--- src/rtl/sccb_reg_init_seq.sv ---
// Camera register-init sequencer: walks a {reg_addr, reg_data} LUT and issues one SCCB write
// per entry, with power-up wait, in-table delays, early-end sentinel and NACK retry.
module sccb_reg_init_seq #(
  parameter int                    IDX_W       = 8,
  parameter int                    REG_ADDR_W  = 8,
  parameter int                    REG_DATA_W  = 8,
  parameter int                    LUT_BASE    = 2,
  parameter int                    LUT_COUNT   = 3,
  parameter int                    POWERUP_CYC = 1000000,
  parameter int                    GAP_CYC     = 1000,
  parameter logic [REG_ADDR_W-1:0] DELAY_TAG   = 8'hFF,
  parameter int                    DELAY_UNIT  = 50000,
  parameter int                    MAX_RETRY   = 3
) (
  input  logic                           clk,
  input  logic                           rst,
  input  logic                           start,
  output logic [IDX_W-1:0]               lut_index,
  input  logic [REG_ADDR_W+REG_DATA_W-1:0] lut_data,
  output logic                           i2c_valid,
  input  logic                           i2c_ready,
  output logic [REG_ADDR_W-1:0]          i2c_addr,
  output logic [REG_DATA_W-1:0]          i2c_wdata,
  input  logic                           i2c_done,
  input  logic                           i2c_nack,
  output logic                           init_done,
  output logic                           init_err,
  output logic [IDX_W-1:0]               entry_cnt,
  output logic [2:0]                     state_dbg
);

  localparam int DELAY_MAX = ((2 ** REG_DATA_W) - 1) * DELAY_UNIT;
  localparam int CNT_MAX_A = (POWERUP_CYC > GAP_CYC) ? POWERUP_CYC : GAP_CYC;
  localparam int CNT_MAX   = (CNT_MAX_A > DELAY_MAX) ? CNT_MAX_A : DELAY_MAX;
  localparam int CNT_W     = $clog2(CNT_MAX + 1);
  localparam int RETRY_W   = (MAX_RETRY < 1) ? 1 : $clog2(MAX_RETRY + 1);

  localparam logic [IDX_W-1:0]   FIRST_IDX  = IDX_W'(LUT_BASE + 1);
  localparam logic [IDX_W-1:0]   LAST_IDX   = IDX_W'(LUT_BASE + LUT_COUNT);
  localparam logic [CNT_W-1:0]   PWRUP_LAST = CNT_W'(POWERUP_CYC - 1);
  localparam logic [CNT_W-1:0]   GAP_LAST   = CNT_W'(GAP_CYC - 1);
  localparam logic [RETRY_W-1:0] RETRY_MAX  = RETRY_W'(MAX_RETRY);

  typedef enum logic [2:0] {
    S_PWRUP = 3'd0,
    S_FETCH = 3'd1,
    S_ISSUE = 3'd2,
    S_WAIT  = 3'd3,
    S_DELAY = 3'd4,
    S_GAP   = 3'd5,
    S_DONE  = 3'd6,
    S_ERR   = 3'd7
  } state_t;

  state_t               state;
  logic [CNT_W-1:0]     wait_cnt;
  logic [RETRY_W-1:0]   retry;
  logic [REG_ADDR_W-1:0] lut_addr;
  logic [REG_DATA_W-1:0] lut_wdata;
  logic                 last_entry;

  assign lut_addr   = lut_data[REG_ADDR_W+REG_DATA_W-1:REG_DATA_W];
  assign lut_wdata  = lut_data[REG_DATA_W-1:0];
  assign last_entry = (lut_index == LAST_IDX);
  assign state_dbg  = state;

  // Handshake: a request is transferred on the clock edge where i2c_valid && i2c_ready;
  // once valid is raised, valid/addr/wdata hold until that edge, then valid drops.
  // i2c_nack is meaningful only in the cycle i2c_done is high.
  always_ff @(posedge clk) begin
    if (rst) begin
      state     <= S_PWRUP;
      lut_index <= FIRST_IDX;
      i2c_valid <= 1'b0;
      i2c_addr  <= '0;
      i2c_wdata <= '0;
      init_done <= 1'b0;
      init_err  <= 1'b0;
      entry_cnt <= '0;
      retry     <= '0;
      wait_cnt  <= '0;
    end else begin
      case (state)
        S_PWRUP: begin
          if (wait_cnt == PWRUP_LAST) begin
            wait_cnt <= '0;
            state    <= S_FETCH;
          end else begin
            wait_cnt <= wait_cnt + CNT_W'(1);
          end
        end
        S_FETCH: begin
          if (lut_data == '0) begin
            state     <= S_DONE;
            init_done <= 1'b1;
          end else if (lut_addr == DELAY_TAG) begin
            if (lut_wdata == '0) begin
              // zero-length delay still counts as a completed entry
              entry_cnt <= entry_cnt + IDX_W'(1);
              if (last_entry) begin
                state     <= S_DONE;
                init_done <= 1'b1;
              end else begin
                lut_index <= lut_index + IDX_W'(1);
                state     <= S_FETCH;
              end
            end else begin
              wait_cnt <= CNT_W'(lut_wdata) * CNT_W'(DELAY_UNIT);
              state    <= S_DELAY;
            end
          end else begin
            i2c_addr  <= lut_addr;
            i2c_wdata <= lut_wdata;
            i2c_valid <= 1'b1;
            state     <= S_ISSUE;
          end
        end
        S_ISSUE: begin
          if (i2c_ready) begin
            i2c_valid <= 1'b0;
            state     <= S_WAIT;
          end
        end
        S_WAIT: begin
          if (i2c_done) begin
            if (!i2c_nack) begin
              retry     <= '0;
              entry_cnt <= entry_cnt + IDX_W'(1);
              wait_cnt  <= '0;
              state     <= S_GAP;
            end else if (retry < RETRY_MAX) begin
              retry    <= retry + RETRY_W'(1);
              wait_cnt <= '0;
              state    <= S_GAP;
            end else begin
              init_err <= 1'b1;
              state    <= S_ERR;
            end
          end
        end
        S_DELAY: begin
          if (wait_cnt <= CNT_W'(1)) begin
            wait_cnt  <= '0;
            entry_cnt <= entry_cnt + IDX_W'(1);
            if (last_entry) begin
              state     <= S_DONE;
              init_done <= 1'b1;
            end else begin
              lut_index <= lut_index + IDX_W'(1);
              state     <= S_FETCH;
            end
          end else begin
            wait_cnt <= wait_cnt - CNT_W'(1);
          end
        end
        S_GAP: begin
          if (wait_cnt == GAP_LAST) begin
            wait_cnt <= '0;
            // non-zero retry means the last attempt was NACKed: resend the held entry
            if (retry != '0) begin
              i2c_valid <= 1'b1;
              state     <= S_ISSUE;
            end else if (last_entry) begin
              state     <= S_DONE;
              init_done <= 1'b1;
            end else begin
              lut_index <= lut_index + IDX_W'(1);
              state     <= S_FETCH;
            end
          end else begin
            wait_cnt <= wait_cnt + CNT_W'(1);
          end
        end
        S_DONE, S_ERR: begin
          if (start) begin
            init_done <= 1'b0;
            init_err  <= 1'b0;
            entry_cnt <= '0;
            retry     <= '0;
            lut_index <= FIRST_IDX;
            state     <= S_FETCH;
          end
        end
        default: state <= S_PWRUP;
      endcase
    end
  end

endmodule
--- config.mk ---
export PLATFORM = asap7
export DESIGN_NAME = sccb_reg_init_seq
export DESIGN_NICKNAME = d
export VERILOG_FILES = /design/src/rtl/sccb_reg_init_seq.sv
export SDC_FILE = /design/constraint.sdc
export NUM_CORES = 1
export LEC_CHECK = 0
export BUFFER_PORTS_ARGS = -buffer_cell BUFx2_ASAP7_75t_R
export CAP_MARGIN = 20
export CELL_PAD_IN_SITES_DETAIL_PLACEMENT = 0
export CELL_PAD_IN_SITES_GLOBAL_PLACEMENT = 1
export CORE_MARGIN = 1.5
export CORE_UTILIZATION = 52
export CORNER = TC
export DETAILED_ROUTE_END_ITERATION = 10
export GPL_TIMING_DRIVEN = 0
export PLACE_DENSITY_LB_ADDON = 0.1
export REMOVE_ABC_BUFFERS = 1
export SLEW_MARGIN = 30
export SYNTH_ARGS = -nofsm -noshare
export SYNTH_HDL_FRONTEND = slang
export SYNTH_SLANG_ARGS = --single-unit
--- constraint.sdc ---
# times in ps, capacitances in fF
create_clock -name clk -period 1800 [get_ports clk]
set_input_delay 360 -clock clk [delete_from_list [all_inputs] [get_ports clk]]
set_output_delay 360 -clock clk [all_outputs]
set_load 1 [all_outputs]
=== Yosys cells after proc, flatten, opt, wreduce, memory -nomap -nowiden ===
Cells that the tools add are included.

* Bits of input ports: 22
* Bits in registers: 64
* Latch bits: 0
* Word-level logic and storage cells: 134
* RAM bits: 0
* Memory bits (read-only): 0
* Memories: 0
* Output and inout bits: 38

* Eq/ne operators: 30
* Bitwise operators: 2
* Muxes and demuxes: 65
* $lt $le $gt $ge: 2
* Shift operators: 0
* Divide/modulo/power cells: 0
* Reduce and logical (&&, ||, !) cells: 19
* Multiply operators: 1
* $add $sub $neg: 5

{| class="wikitable"
|+ Operators with widths
! kind !! count
|-
| 2-to-1 mux 24 bit || 9
|-
| 2-to-1 mux 8 bit || 15
|-
| one-hot mux 24 bit (5 select lines) || 1
|-
| one-hot mux 8 bit (4 select lines) || 2
|-
| 2-to-1 mux 3 bit || 11
|-
| != test 2 bit, second input constant || 16
|-
| adder 24 x 1 -> 24 bit, second input constant || 1
|-
| equality test 24 x 10 -> 1 bit, second input constant || 1
|-
| equality test 24 x 20 -> 1 bit, second input constant || 1
|-
| less-or-equal comparator 24 x 1 -> 1 bit, second input constant || 1
|-
| subtractor 24 x 1 -> 24 bit, second input constant || 1
|-
| one-hot mux 3 bit (7 select lines) || 1
|-
| multiplier 8 x 12 -> 20 bit, second input constant || 1
|-
| AND reduction 6 bit || 3
|-
| adder 8 x 1 -> 8 bit, second input constant || 2
|-
| logical NOT 16 bit || 1
|-
| 2-to-1 mux 1 bit || 16
|-
| AND reduction 8 bit || 2
|-
| equality test 3 bit, second input constant || 4
|-
| 2-to-1 mux 2 bit || 6
|-
| != test 3 bit, second input constant || 3
|-
| equality test 8 x 3 -> 1 bit, second input constant || 1
|-
| equality test 8 bit, second input constant || 1
|-
| logical NOT 8 bit || 1
|-
| other kinds (19) || 23
|}

=== Logic depth before layout (Yosys ltp) ===
Gate-level depths: netlist (run 1).

* Depth in word-level cells: 6
* Mapped depth: 16
* Gate-level depth less buffers: 15

=== Worst setup path after synthesis (run 1) ===
Ideal clock, no wire load.

* Kind: input port to flip-flop
* Start point: input lut_data[6]
* End point: register wait_cnt[17]
* Arrival time: 940.7 ps
* Stages: 16
* Required time: 1779.3 ps
* Path slack: 838.7 ps
* Library setup time: 20.7 ps
* Cells stage by stage: BUFx2 -> INVx1 -> FAx1 -> INVx1 -> FAx1 -> INVx1 -> FAx1 -> FAx1 -> INVx1 -> MAJx2 -> AO32x1 -> AND2x2 -> AO32x1 -> XNOR2x2 -> OA21x2 -> AOI211x1

* Word-level cells in the longest chain between the ends: 5
* Elaborated cells between the ends (all ways): 10
* Those cells by class: mul: 1; eq/ne: 2; mux: 4; reduce/logical: 3

{| class="wikitable"
|+ Ends and longest elaborated chain
! what !! RTL line !! text
|-
| start, declared || 19 || <nowiki>input logic [REG_ADDR_W+REG_DATA_W-1:0] lut_data,</nowiki>
|-
| multiplier 8 x 12 -> 20 bit || 108 || <nowiki>wait_cnt <= CNT_W'(lut_wdata) * CNT_W'(DELAY_UNIT);</nowiki>
|-
| 2-to-1 mux 24 bit || 97 || <nowiki>if (lut_wdata == '0) begin</nowiki>
|-
| 2-to-1 mux 24 bit || 96 || <nowiki>end else if (lut_addr == DELAY_TAG) begin</nowiki>
|-
| 2-to-1 mux 24 bit || 93 || <nowiki>if (lut_data == '0) begin</nowiki>
|-
| one-hot mux 24 bit (5 select lines) || 83 || <nowiki>case (state)</nowiki>
|-
| end signal, assigned || 89 || <nowiki>wait_cnt <= wait_cnt + CNT_W'(1);</nowiki>
|-
| end signal, assigned || 108 ||
|-
| end signal, assigned || 153 || <nowiki>wait_cnt <= wait_cnt - CNT_W'(1);</nowiki>
|-
| end, declared || 56 || <nowiki>logic [CNT_W-1:0] wait_cnt;</nowiki>
|}

Several ways; a longest one is shown, not always the timed one. The select of a mux whose other input is x is not followed.
A chain may end at the register's enable or synchronous reset.

=== Final worst setup path (run 1) ===
* Start point: input lut_data[4]
* End point: register wait_cnt[17]

Same word-level chain as after synthesis.

==> results by group, run 1 <==
Pwr
  • Sequential share of power: 32.5%
  • Psw: 0.04553 mW
  • Proportion of power drawn by combinational gates: 40.3%
  • Power Density: 1341 nW/um^2
  • Switch share: 34.81%
  • Peak VDD IR: 0.0004779 V
  • Leak pwr: 92.11 nW
  • Internal power: 0.08517 mW
  • Clock group share of total power: 27.2%

Synth
  • Synth cell types: 41
  • Register bit total from synthesis: 64
  • Most instantiated cells after synthesis: 95 x INVx1, 64 x DFFHQNx1, 60 x NAND2x1
  • Yosys top cell area share: 20.24%
  • Area contributors post-synth: DFFHQNx1 20%, XNOR2x2 8.7%, NAND2x1 5.7%
  • Most frequent cell after synthesis: INVx1
  • Main flop type after synthesis: DFFHQNx1
  • Syn avg cell area: 0.1159 sq um
  • Sequential area share after synthesis: 20.24%
  • Post-Syn Area: 92.22 sq um
  • Fraction of registers with async set/reset: 0%
  • Dominant cell type by area after synthesis: DFFHQNx1
  • Synth Instances: 796
  • Synth warnings: 1

Placed design
  • Dpl cell area: 95.38 sq um
  • DP Worst Slack: 712.0 ps
  • Detailed placer's ending HPWL: 1497 um
  • Gpl congestion: 0.5722
  • PortBufs: 59

Floorplanning
  • IO Pins: 60
  • Die area: 266.2 sq um
  • Die height: 16.32 um
  • Die Wd: 16.32 um
  • Rows: 48
  • Core box area: 172.2 sq um
  • Initial cell density of the core: 53.57%

CTS
  • CTS Buf Count: 9
  • Worst-skew pair later-pin latency: 65 ps
  • CTS tree: done
  • Post-CTS Resized: 0
  • Reg clk slew, reported paths: 25 ps
  • TritonCTS sink count: 64
  • CTS max path bufs: 2
  • H-Tree Depth: 3
  • Hold Buf Count CTS: 0
  • Post-CTS Setup Bufs: 0
  • Root Driver: BUFx4

Worst setup path
  • Crit path DAT: 1076 ps
  • WP buf/inv: 5
  • CP Class: in2reg
  • Family with the most delay on the worst path: adder cells
  • Kind of start point of the critical path: input port
  • Critical Path End Type: flop
  • Worst-path maximum fanout: 17
  • Max stage delay on crit path: 117 ps
  • Worst-path cell chain: BUFx2, INVx1, FAx1, INVx1, FAx1, INVx1, FAx1, FAx1, INVx1, MAJx2, AO32x1, AND2x2, AO32x1, XNOR2x2, OA21x2, AOI211x1
  • Crit path max-delay cell type: FAx1
  • WP data required: 1848 ps

Routing
  • First-pass DRT Iterations: 3
  • Routed wl M3: 1016 um
  • Via-to-Cell Ratio: 8.010
  • DRC: 0
  • M4 routed WL: 153 um
  • Final ANT Viol Nets: 0
  • Drt wl/cell: 2.221 um
  • DRT iter0 DRCs: 220
  • Post-Route WL: 2023 um
  • DRT M2 WL: 814 um
  • Via count: 7297

Run
  • Maxcap violations: 0

STA
  • Hold Fails Final Rpt: 0
  • Max Fclk: 972.0 MHz
  • Setup Skew: 4.284 ps
  • RSZ-0062 raised after global routing: no
  • Worst setup margin: 771.2 ps
  • Fin Setup TNS: 0 ps
  • Final cycle utilization of the critical path: 57.16%
  • Slew Limit Fails: 0
  • Worst slew pin tran: 215.9 ps
  • Final setup violation count: 0
  • Slew headroom: 32.53%
  • Post-layout min period: 1029 ps

GRT
  • Vias in the first global route: 6522
  • First-pass GRT wire length: 3228 um
  • Global route overflow: 0
  • Largest net degree at the start of global routing: 40
  • GR Util All Layers: 9.182%

Cells and area
  • Multi-input logic area: 65.01 sq um
  • Final instance area: 97.53 sq um
  • Area delta synth->final: 5.754%
  • Fillers: 944
  • Fraction of layout cells with a size suffix above 1: 37.67%
  • Final #Nets: 843
  • Number of diodes: 0
  • Reg area: 18.66 sq um

Outcome
  • Outcome: complete, no violations

Min path
  • Hold WC Path Type: reg2reg
flip-flops by register name, indices dropped and copies added (netlist names), 2 cells and up:
signal / count
i2c_wdata: 8
wait_cnt: 24
state_dbg: 3
retry: 2
i2c_addr: 8
entry_cnt: 8
lut_index: 8
worst reg2reg max path: cells and delay by family, from the launching register on:
family / cells / stage delay, ps
flops: 1 / 96
xor+xnor: 1 / 14
compound gates: 1 / 60
simple gates: 7 / 337
final timing paths:
check	from	end	slack, ps	cells past startpoint
min reg2reg	i2c_valid	i2c_valid	58	1
max	lut_data[4]	wait_cnt[17]	771	16
min	i2c_valid	i2c_valid	58	1
max reg2reg	wait_cnt[16]	entry_cnt[7]	1282	9
layout by cell type (no fill, tap or decap), types with 10 or more instances in the layout:
| cell | n |
|---|---|
| NAND2x1 | 60 |
| AND3x1 | 48 |
| AO221x1 | 16 |
| OR2x2 | 15 |
| FAx1 | 11 |
| AO32x1 | 14 |
| OA21x2 | 37 |
| OR3x1 | 27 |
| OR5x1 | 10 |
| AOI21x1 | 12 |
| OA211x2 | 39 |
| AND2x2 | 50 |
| NOR2x1 | 19 |
| XNOR2x2 | 50 |
| DFFHQNx1 | 64 |
| XOR2x2 | 17 |
| AND4x1 | 21 |
| BUFx2 | 59 |
| AND5x1 | 10 |
| AO21x1 | 51 |
| OR4x1 | 12 |
| INVx1 | 94 |
| OAI21x1 | 13 |
per-stage QoR:
step	power [mW]	hold slack, ps	util [%]	cells
floorplan	0.08931	55.75	-	737
global placement	0.09633	58.42	55.13	892
detailed placement	0.09689	58.91	55.40	895
CTS	0.1311	58.73	56.65	911
global route	0.1350	59.93	56.65	911
finish	0.1308	58.26	56.65	911
kinds of logic after synthesis:
logic type,Yosys count,share of synthesized area [%]
AO/OA/AOI/OAI,213,27.13
XOR/XNOR,68,11.84
adder cells (fa/ha/maj),19,3.573
buffers and inverters,154,9.281
flip-flops,64,20.24
AND/OR/NAND/NOR,278,27.94
power by group through the flow:
stage | clock network (mW) | registers (mW) | logic (mW)
5_1_grt | 0.0374 | 0.0425 | 0.0551
3_3_place_gp | 0 | 0.0443 | 0.0520
3_5_place_dp | 0 | 0.0443 | 0.0526
4_1_cts | 0.0360 | 0.0425 | 0.0526
2_1_floorplan | 0 | 0.0442 | 0.0451
6_report | 0.0356 | 0.0425 | 0.0527
metal layers:
metal,track usage (%),part of all wire (%),vias up
M1,-,-,2808
M2,21.54,40,4055
M3,18.77,50,387
M4,2.126,7.6,47
M5,1.863,1.9,0
M6,0,0,0
M7,0,0,-
area by class of cell:
type	count	area share [%]
sequential	64	19.14
tap	96	2.870
timing repair buffer	62	4.859
clock inverter	6	0.8073
clock buffer	10	1.390
multi-input combinational	578	66.66
inverter	95	4.276
Power figures use the tool's default switching activity.
==> run 2, diff against run 1 <==
--- a/config.mk
+++ b/config.mk
@@ -10,7 +10,7 @@
 export CELL_PAD_IN_SITES_DETAIL_PLACEMENT = 0
 export CELL_PAD_IN_SITES_GLOBAL_PLACEMENT = 1
 export CORE_MARGIN = 1.5
-export CORE_UTILIZATION = 52
+export CORE_UTILIZATION = 48
 export CORNER = TC
 export DETAILED_ROUTE_END_ITERATION = 10
 export GPL_TIMING_DRIVEN = 0
==> constraint.sdc (replaced) <==
# times in ps, capacitances in fF
create_clock -name clk -period 1030 [get_ports clk]
set_input_delay 206 -clock clk [delete_from_list [all_inputs] [get_ports clk]]
set_output_delay 206 -clock clk [all_outputs]
set_load 1 [all_outputs]
==> run 2 against run 1 <==
  * Cell area grew 0.12%
  * Highest routed layer unchanged
  * Worst hold slack better by 4.5 ps
  * Critical path type unchanged
  * First-iteration DRC count shrank 32%
  * Largest cell class unchanged
  * Global-route usage is 0.56 points lower
  * Via count is 1.9% lower
  * Sequential share of layout area about the same
  * Utilization down 4.3 points
  * Clock-buffer cell count unchanged
  * Largest power group unchanged
==> results by group, run 2 (synthesized netlist as in run 1, its figures left out) <==
CTS
  • Root Driver: BUFx4
  • H-Tree Depth: 3 (unchanged)
  • Hold Buf Count CTS: 0 (unchanged)
  • CTS max path bufs: 2 (unchanged)
  • CTS Buf Count: 9 (unchanged)
  • Reg clk slew, reported paths: 25 ps (about the same)
  • CTS tree: done
  • Worst-skew pair later-pin latency: 64 ps (about the same)
  • Post-CTS Setup Bufs: 0 (unchanged)
  • Post-CTS Resized: 0 (unchanged)
  • TritonCTS sink count: 64 (unchanged)

Min path
  • Hold Startpoint: i2c_valid
  • Hold path endpoint: i2c_valid
  • Hold WC Path Type: reg2reg
  • Hold depth: 1 (unchanged)

Cells and area
  • Fillers: 1037 (+9.9%)
  • Number of diodes: 0 (unchanged)
  • Commonest non-fill, non-tap cell in the layout: INVx1
  • Final instance area: 97.64 sq um (+0.12%)
  • Reg area: 18.66 sq um (unchanged)
  • Multi-input logic area: 65.01 sq um (unchanged)
  • Area delta synth->final: 5.881%
  • Max FFs per register: 24 (unchanged)
  • Final #Nets: 844 (+0.12%)
  • Register name with the most flops: wait_cnt
  • Fraction of layout cells with a size suffix above 1: 37.75% (+0.076 points)
  • Most frequent cells in the layout: 94 x INVx1, 64 x DFFHQNx1, 61 x BUFx2

Worst setup path
  • Kind of start point of the critical path: input port
  • Critical R2R Launch: wait_cnt[16]
  • WP buf/inv: 5 (unchanged)
  • Crit path DAT: 939 ps (-137 ps)
  • Flop-to-flop setup slack: 513 ps (-770 ps)
  • Depth of the worst register-to-register path: 9 (unchanged)
  • Family with the most delay on the worst path: adder cells
  • Crit path max-delay cell type: FAx1
  • Critical Path End Type: flop
  • Max stage delay on crit path: 127 ps (+11 ps)
  • Worst-path maximum fanout: 17 (unchanged)
  • RR Endpoint: entry_cnt[7]
  • WP data required: 1078 ps (-770 ps)
  • CP Class: in2reg
  • Worst-path cell chain: BUFx2, INVx1, FAx1, INVx1, FAx1, INVx1, FAx1, FAx1, INVx1, MAJx2, AO32x1, AND2x2, AO32x1, XNOR2x2, OA21x2, AOI211x1

Routing
  • Final ANT Viol Nets: 0 (unchanged)
  • Drt wl/cell: 2.210 um (-0.50%)
  • Post-Route WL: 2024 um (about the same)
  • Via-to-Cell Ratio: 7.818 (-2.4%)
  • Via count: 7161 (-1.9%)
  • DRC: 0 (unchanged)
  • First-pass DRT Iterations: 4 (+1)
  • DRT iter0 DRCs: 149 (-32%)

Placed design
  • DP Worst Slack: 84.35 ps (-627.6 ps)
  • Gpl congestion: 0.5514 (-3.6%)
  • Dpl cell area: 95.35 sq um (about the same)
  • PortBufs: 59 (unchanged)
  • Detailed placer's ending HPWL: 1514 um (+1.1%)

Pwr
  • Peak VDD IR: 0.0007021 V (+47%)
  • Sequential share of power: 32.5% (about the same)
  • Proportion of power drawn by combinational gates: 40.5% (+0.2 points)
  • Total power: 0.2284 mW (+75%)
  • Leak pwr: 91.83 nW (-0.31%)
  • Clock group share of total power: 27.0% (-0.2 points)
  • Psw: 0.07908 mW (+74%)
  • Internal power: 0.1492 mW (+75%)
  • Power Density: 2339 nW/um^2 (+74%)
  • Switch share: 34.63% (-0.18 points)

Floorplanning
  • Die Wd: 16.86 um (+3.3%)
  • Initial cell density of the core: 49.41% (-4.2 points)
  • Rows: 50 (+4.2%)
  • Die height: 16.86 um (+3.3%)
  • Die area: 284.3 sq um (+6.8%)
  • Core box area: 186.6 sq um (+8.4%)
  • IO Pins: 60 (unchanged)

Run
  • Maxcap violations: 0 (unchanged)

STA
  • Hold Slack: 62.72 ps (+4.459 ps)
  • RSZ-0062 raised after global routing: no
  • Setup Skew: 3.950 ps (-0.3343 ps)
  • Worst slew pin tran: 202.1 ps (-13.78 ps)
  • Hold Fails Final Rpt: 0 (unchanged)
  • Worst setup margin: 139.1 ps (-632.1 ps)
  • Final setup violation count: 0 (unchanged)
  • Slew Limit Fails: 0 (unchanged)
  • Max Fclk: 1122 MHz
  • Final cycle utilization of the critical path: 86.50%
  • Slew headroom: 36.83% (+4.3 points)
  • Post-layout min period: 890.9 ps
  • Fin Setup TNS: 0 ps (unchanged)

GRT
  • Global route overflow: 0 (unchanged)
  • First-pass GRT wire length: 3240 um (+0.37%)
  • Vias in the first global route: 6565 (+0.66%)
  • Largest net degree at the start of global routing: 40 (unchanged)
  • GR Util All Layers: 8.618% (-0.56 points)

Outcome
  • Outcome: complete, no violations
-- run 2: metal layers --
layer,vias to the layer above,track usage [%],wire length [um]
M3,365,17.59,1003
M2,3931,20.00,829
M4,55,2.180,146
M1,2810,-,-
M6,0,0,0
M5,0,1.753,45
M7,-,0,0
-- run 2: layout make-up --
cell class                 count  share of cell area (%)
tap                          100                   2.986
clock buffer                  10                   1.389
sequential                    64                   19.11
clock inverter                 6                  0.8063
inverter                      95                   4.271
multi-input combinational    578                   66.58
timing repair buffer          63                   4.853
-- run 2: power groups by stage --
stage               registers [mW]  clock network [mW]  logic, mW
finish                      0.0743              0.0617     0.0924
floorplan                   0.0773                   0     0.0787
detailed placement          0.0774                   0     0.0918
global placement            0.0775                   0     0.0909
global route                0.0743              0.0657     0.0967
CTS                         0.0742              0.0629     0.0919
-- run 2: worst max-delay path by stage --
stage	startpoint	endpoint	cells after the start
2_1_floorplan	lut_data[4]	wait_cnt[17]	15
3_3_place_gp	lut_data[4]	wait_cnt[17]	16
3_5_place_dp	lut_data[4]	wait_cnt[17]	16
4_1_cts	lut_data[4]	wait_cnt[17]	16
5_1_grt	lut_data[4]	wait_cnt[17]	16
6_report	lut_data[4]	wait_cnt[17]	16
-- run 2: through the flow --
step           util [%]  std cells
3_3_place_gp      50.92        896
2_1_floorplan         -        737
4_1_cts           52.24        914
6_report          52.32        916
5_1_grt           52.32        916
3_5_place_dp      51.09        898
==> run 3, diff against run 2 <==
--- a/config.mk
+++ b/config.mk
@@ -10,7 +10,7 @@
 export CELL_PAD_IN_SITES_DETAIL_PLACEMENT = 0
 export CELL_PAD_IN_SITES_GLOBAL_PLACEMENT = 1
 export CORE_MARGIN = 1.5
-export CORE_UTILIZATION = 48
+export CORE_UTILIZATION = 35
 export CORNER = TC
 export DETAILED_ROUTE_END_ITERATION = 10
 export GPL_TIMING_DRIVEN = 0
==> run 3 against run 2 <==
  * Maximum frequency increased by 0.79%
  * Cell area increased by 0.55%
  * Setup slack improved by 7.0 ps
  * Highest routed layer unchanged
==> results by group, run 3 (synthesized netlist as in run 1, its figures left out) <==
Outcome
  • Outcome: complete, no violations

Worst setup path
  • CP Class: in2reg
  • Max stage delay on crit path: 118 ps (-9 ps)
  • Critical Path End Type: flop
  • Worst-path maximum fanout: 17 (unchanged)
  • Depth of the worst register-to-register path: 8 (-1)
  • RR Endpoint: wait_cnt[11]
  • Worst-path cell chain: BUFx2, INVx1, FAx1, INVx1, FAx1, INVx1, FAx1, FAx1, INVx1, MAJx2, AO32x1, AND2x2, AO32x1, XNOR2x2, OA21x2, AOI211x1
  • WP data required: 1075 ps (-3 ps)
  • Crit path max-delay cell type: FAx1
  • Kind of start point of the critical path: input port
  • Crit path DAT: 929 ps (-10 ps)
  • Flop-to-flop setup slack: 506 ps (-7 ps)
  • Critical R2R Launch: state_dbg[0]

Routing
  • Final ANT Viol Nets: 0 (unchanged)
  • DRT iter0 DRCs: 182 (+22%)
  • Via-to-Cell Ratio: 7.710 (-1.4%)
  • Drt wl/cell: 2.381 um (+7.7%)
  • Via count: 7232 (+0.99%)
  • DRC: 0 (unchanged)
  • First-pass DRT Iterations: 6 (+2)
  • Post-Route WL: 2233 um (+10%)

CTS
  • Post-CTS Resized: 0 (unchanged)
  • Root Driver: BUFx4
  • Reg clk slew, reported paths: 24 ps (about the same)
  • CTS tree: done
  • H-Tree Depth: 3 (unchanged)
  • Post-CTS Setup Bufs: 0 (unchanged)
  • TritonCTS sink count: 64 (unchanged)
  • CTS Buf Count: 9 (unchanged)
  • CTS max path bufs: 2 (unchanged)
  • Worst-skew pair later-pin latency: 64 ps (about the same)
  • Hold Buf Count CTS: 0 (unchanged)

Cells and area
  • Core Util, Final: 38.05% (-14 points)
  • Area delta synth->final: 6.466%
  • Register name with the most flops: wait_cnt
  • Max FFs per register: 24 (unchanged)
  • Number of diodes: 0 (unchanged)
  • Final instance area: 98.18 sq um (+0.55%)
  • Fraction of layout cells with a size suffix above 1: 38.05% (+0.30 points)
  • Most frequent cells in the layout: 94 x INVx1, 64 x BUFx2, 64 x DFFHQNx1
  • Final #Nets: 849 (+0.59%)
  • Commonest non-fill, non-tap cell in the layout: INVx1

STA
  • Slew Limit Fails: 0 (unchanged)
  • Setup Skew: 5.857 ps (+1.907 ps)
  • Max Fclk: 1131 MHz (+0.79%)
  • Post-layout min period: 884.0 ps (-6.972 ps)
  • Slew headroom: 38.64% (+1.8 points)
  • Final cycle utilization of the critical path: 85.82% (-0.68 points)
  • Worst slew pin tran: 196.4 ps (-5.775 ps)
  • Final setup violation count: 0 (unchanged)
  • RSZ-0062 raised after global routing: no
  • Hold Fails Final Rpt: 0 (unchanged)
  • Fin Setup TNS: 0 ps (unchanged)

Floorplanning
  • Die height: 19.23 um (+14%)
  • Die area: 369.9 sq um (+30%)
  • IO Pins: 60 (unchanged)
  • Die Wd: 19.23 um (+14%)
  • Rows: 59 (+18%)
  • Initial cell density of the core: 35.73% (-14 points)
  • Core box area: 258.1 sq um (+38%)

Pwr
  • Leak pwr: 92.57 nW (+0.80%)
  • Peak VDD IR: 0.0007726 V (+10%)
  • Total power: 0.2205 mW (-3.5%)
  • Power Density: 2246 nW/um^2 (-4.0%)

Placed design
  • Detailed placer's ending HPWL: 1668 um (+10%)
  • Gpl congestion: 0.5474 (-0.73%)
  • Dpl cell area: 96.02 sq um (+0.70%)
  • PortBufs: 59 (unchanged)

GRT
  • Global route overflow: 0 (unchanged)
  • GR Util All Layers: 7.226% (-1.4 points)
  • First-pass GRT wire length: 3462 um (+6.9%)
  • Vias in the first global route: 6569 (+0.061%)
  • Largest net degree at the start of global routing: 40 (unchanged)

Min path
  • Hold depth: 1 (unchanged)
  • Hold WC Path Type: reg2reg
  • Hold path endpoint: i2c_valid
  • Hold Startpoint: i2c_valid

Run
  • Maxcap violations: 0 (unchanged)
[run 3: how the worst max path moves through the flow]
stage | from | to | slack, ps
3_3_place_gp | lut_data[4] | wait_cnt[17] | 79
5_1_grt | lut_data[4] | wait_cnt[17] | 109
3_5_place_dp | lut_data[4] | wait_cnt[17] | 75
2_1_floorplan | lut_data[4] | wait_cnt[17] | 256
6_report | lut_data[4] | wait_cnt[17] | 146
4_1_cts | lut_data[4] | wait_cnt[17] | 141
[run 3: report_power, final]
part	switching [mW]	total (mW)	leakage, nW	internal, mW
registers	0.000876	0.0744	14.0	0.0735
clock network	0.0280	0.0529	1.88	0.0250
logic	0.0457	0.0932	76.7	0.0474
total	0.0746	0.220	92.6	0.146
[run 3: metal layers]
metal | global-route usage (%) | vias to the layer above | wire, um
M5 | 1.272 | 0 | 38
M4 | 1.353 | 55 | 117
M3 | 15.14 | 310 | 1132
M2 | 17.14 | 4047 | 944
M7 | 0 | - | 0
M6 | 0 | 0 | 0
M1 | - | 2820 | -
[run 3: cell type report]
cell class	count	area, sq um
fill	1333	159.9
tap	118	3.441
sequential	64	18.66
clock buffer	13	1.429
timing repair buffer	68	5.322
multi-input combinational	578	65.01
inverter	95	4.170
clock inverter	2	0.1458
[run 3: through the flow]
stage          hold WS [ps]  cells  setup slack (ps)
5_1_grt               65.42    938             109.4
3_5_place_dp          61.00    917             75.34
3_3_place_gp          61.03    914             79.26
6_report              61.73    938             146.0
4_1_cts               61.05    932             140.9
2_1_floorplan         55.75    737             255.6
[run 3: worst max-delay path: cells and delay by family]
kind	cells	cell delay, ps
buf+inv	5	166
compound gates	4	102
fa+ha+maj	5	395
simple gates	1	24
xor+xnor	1	27
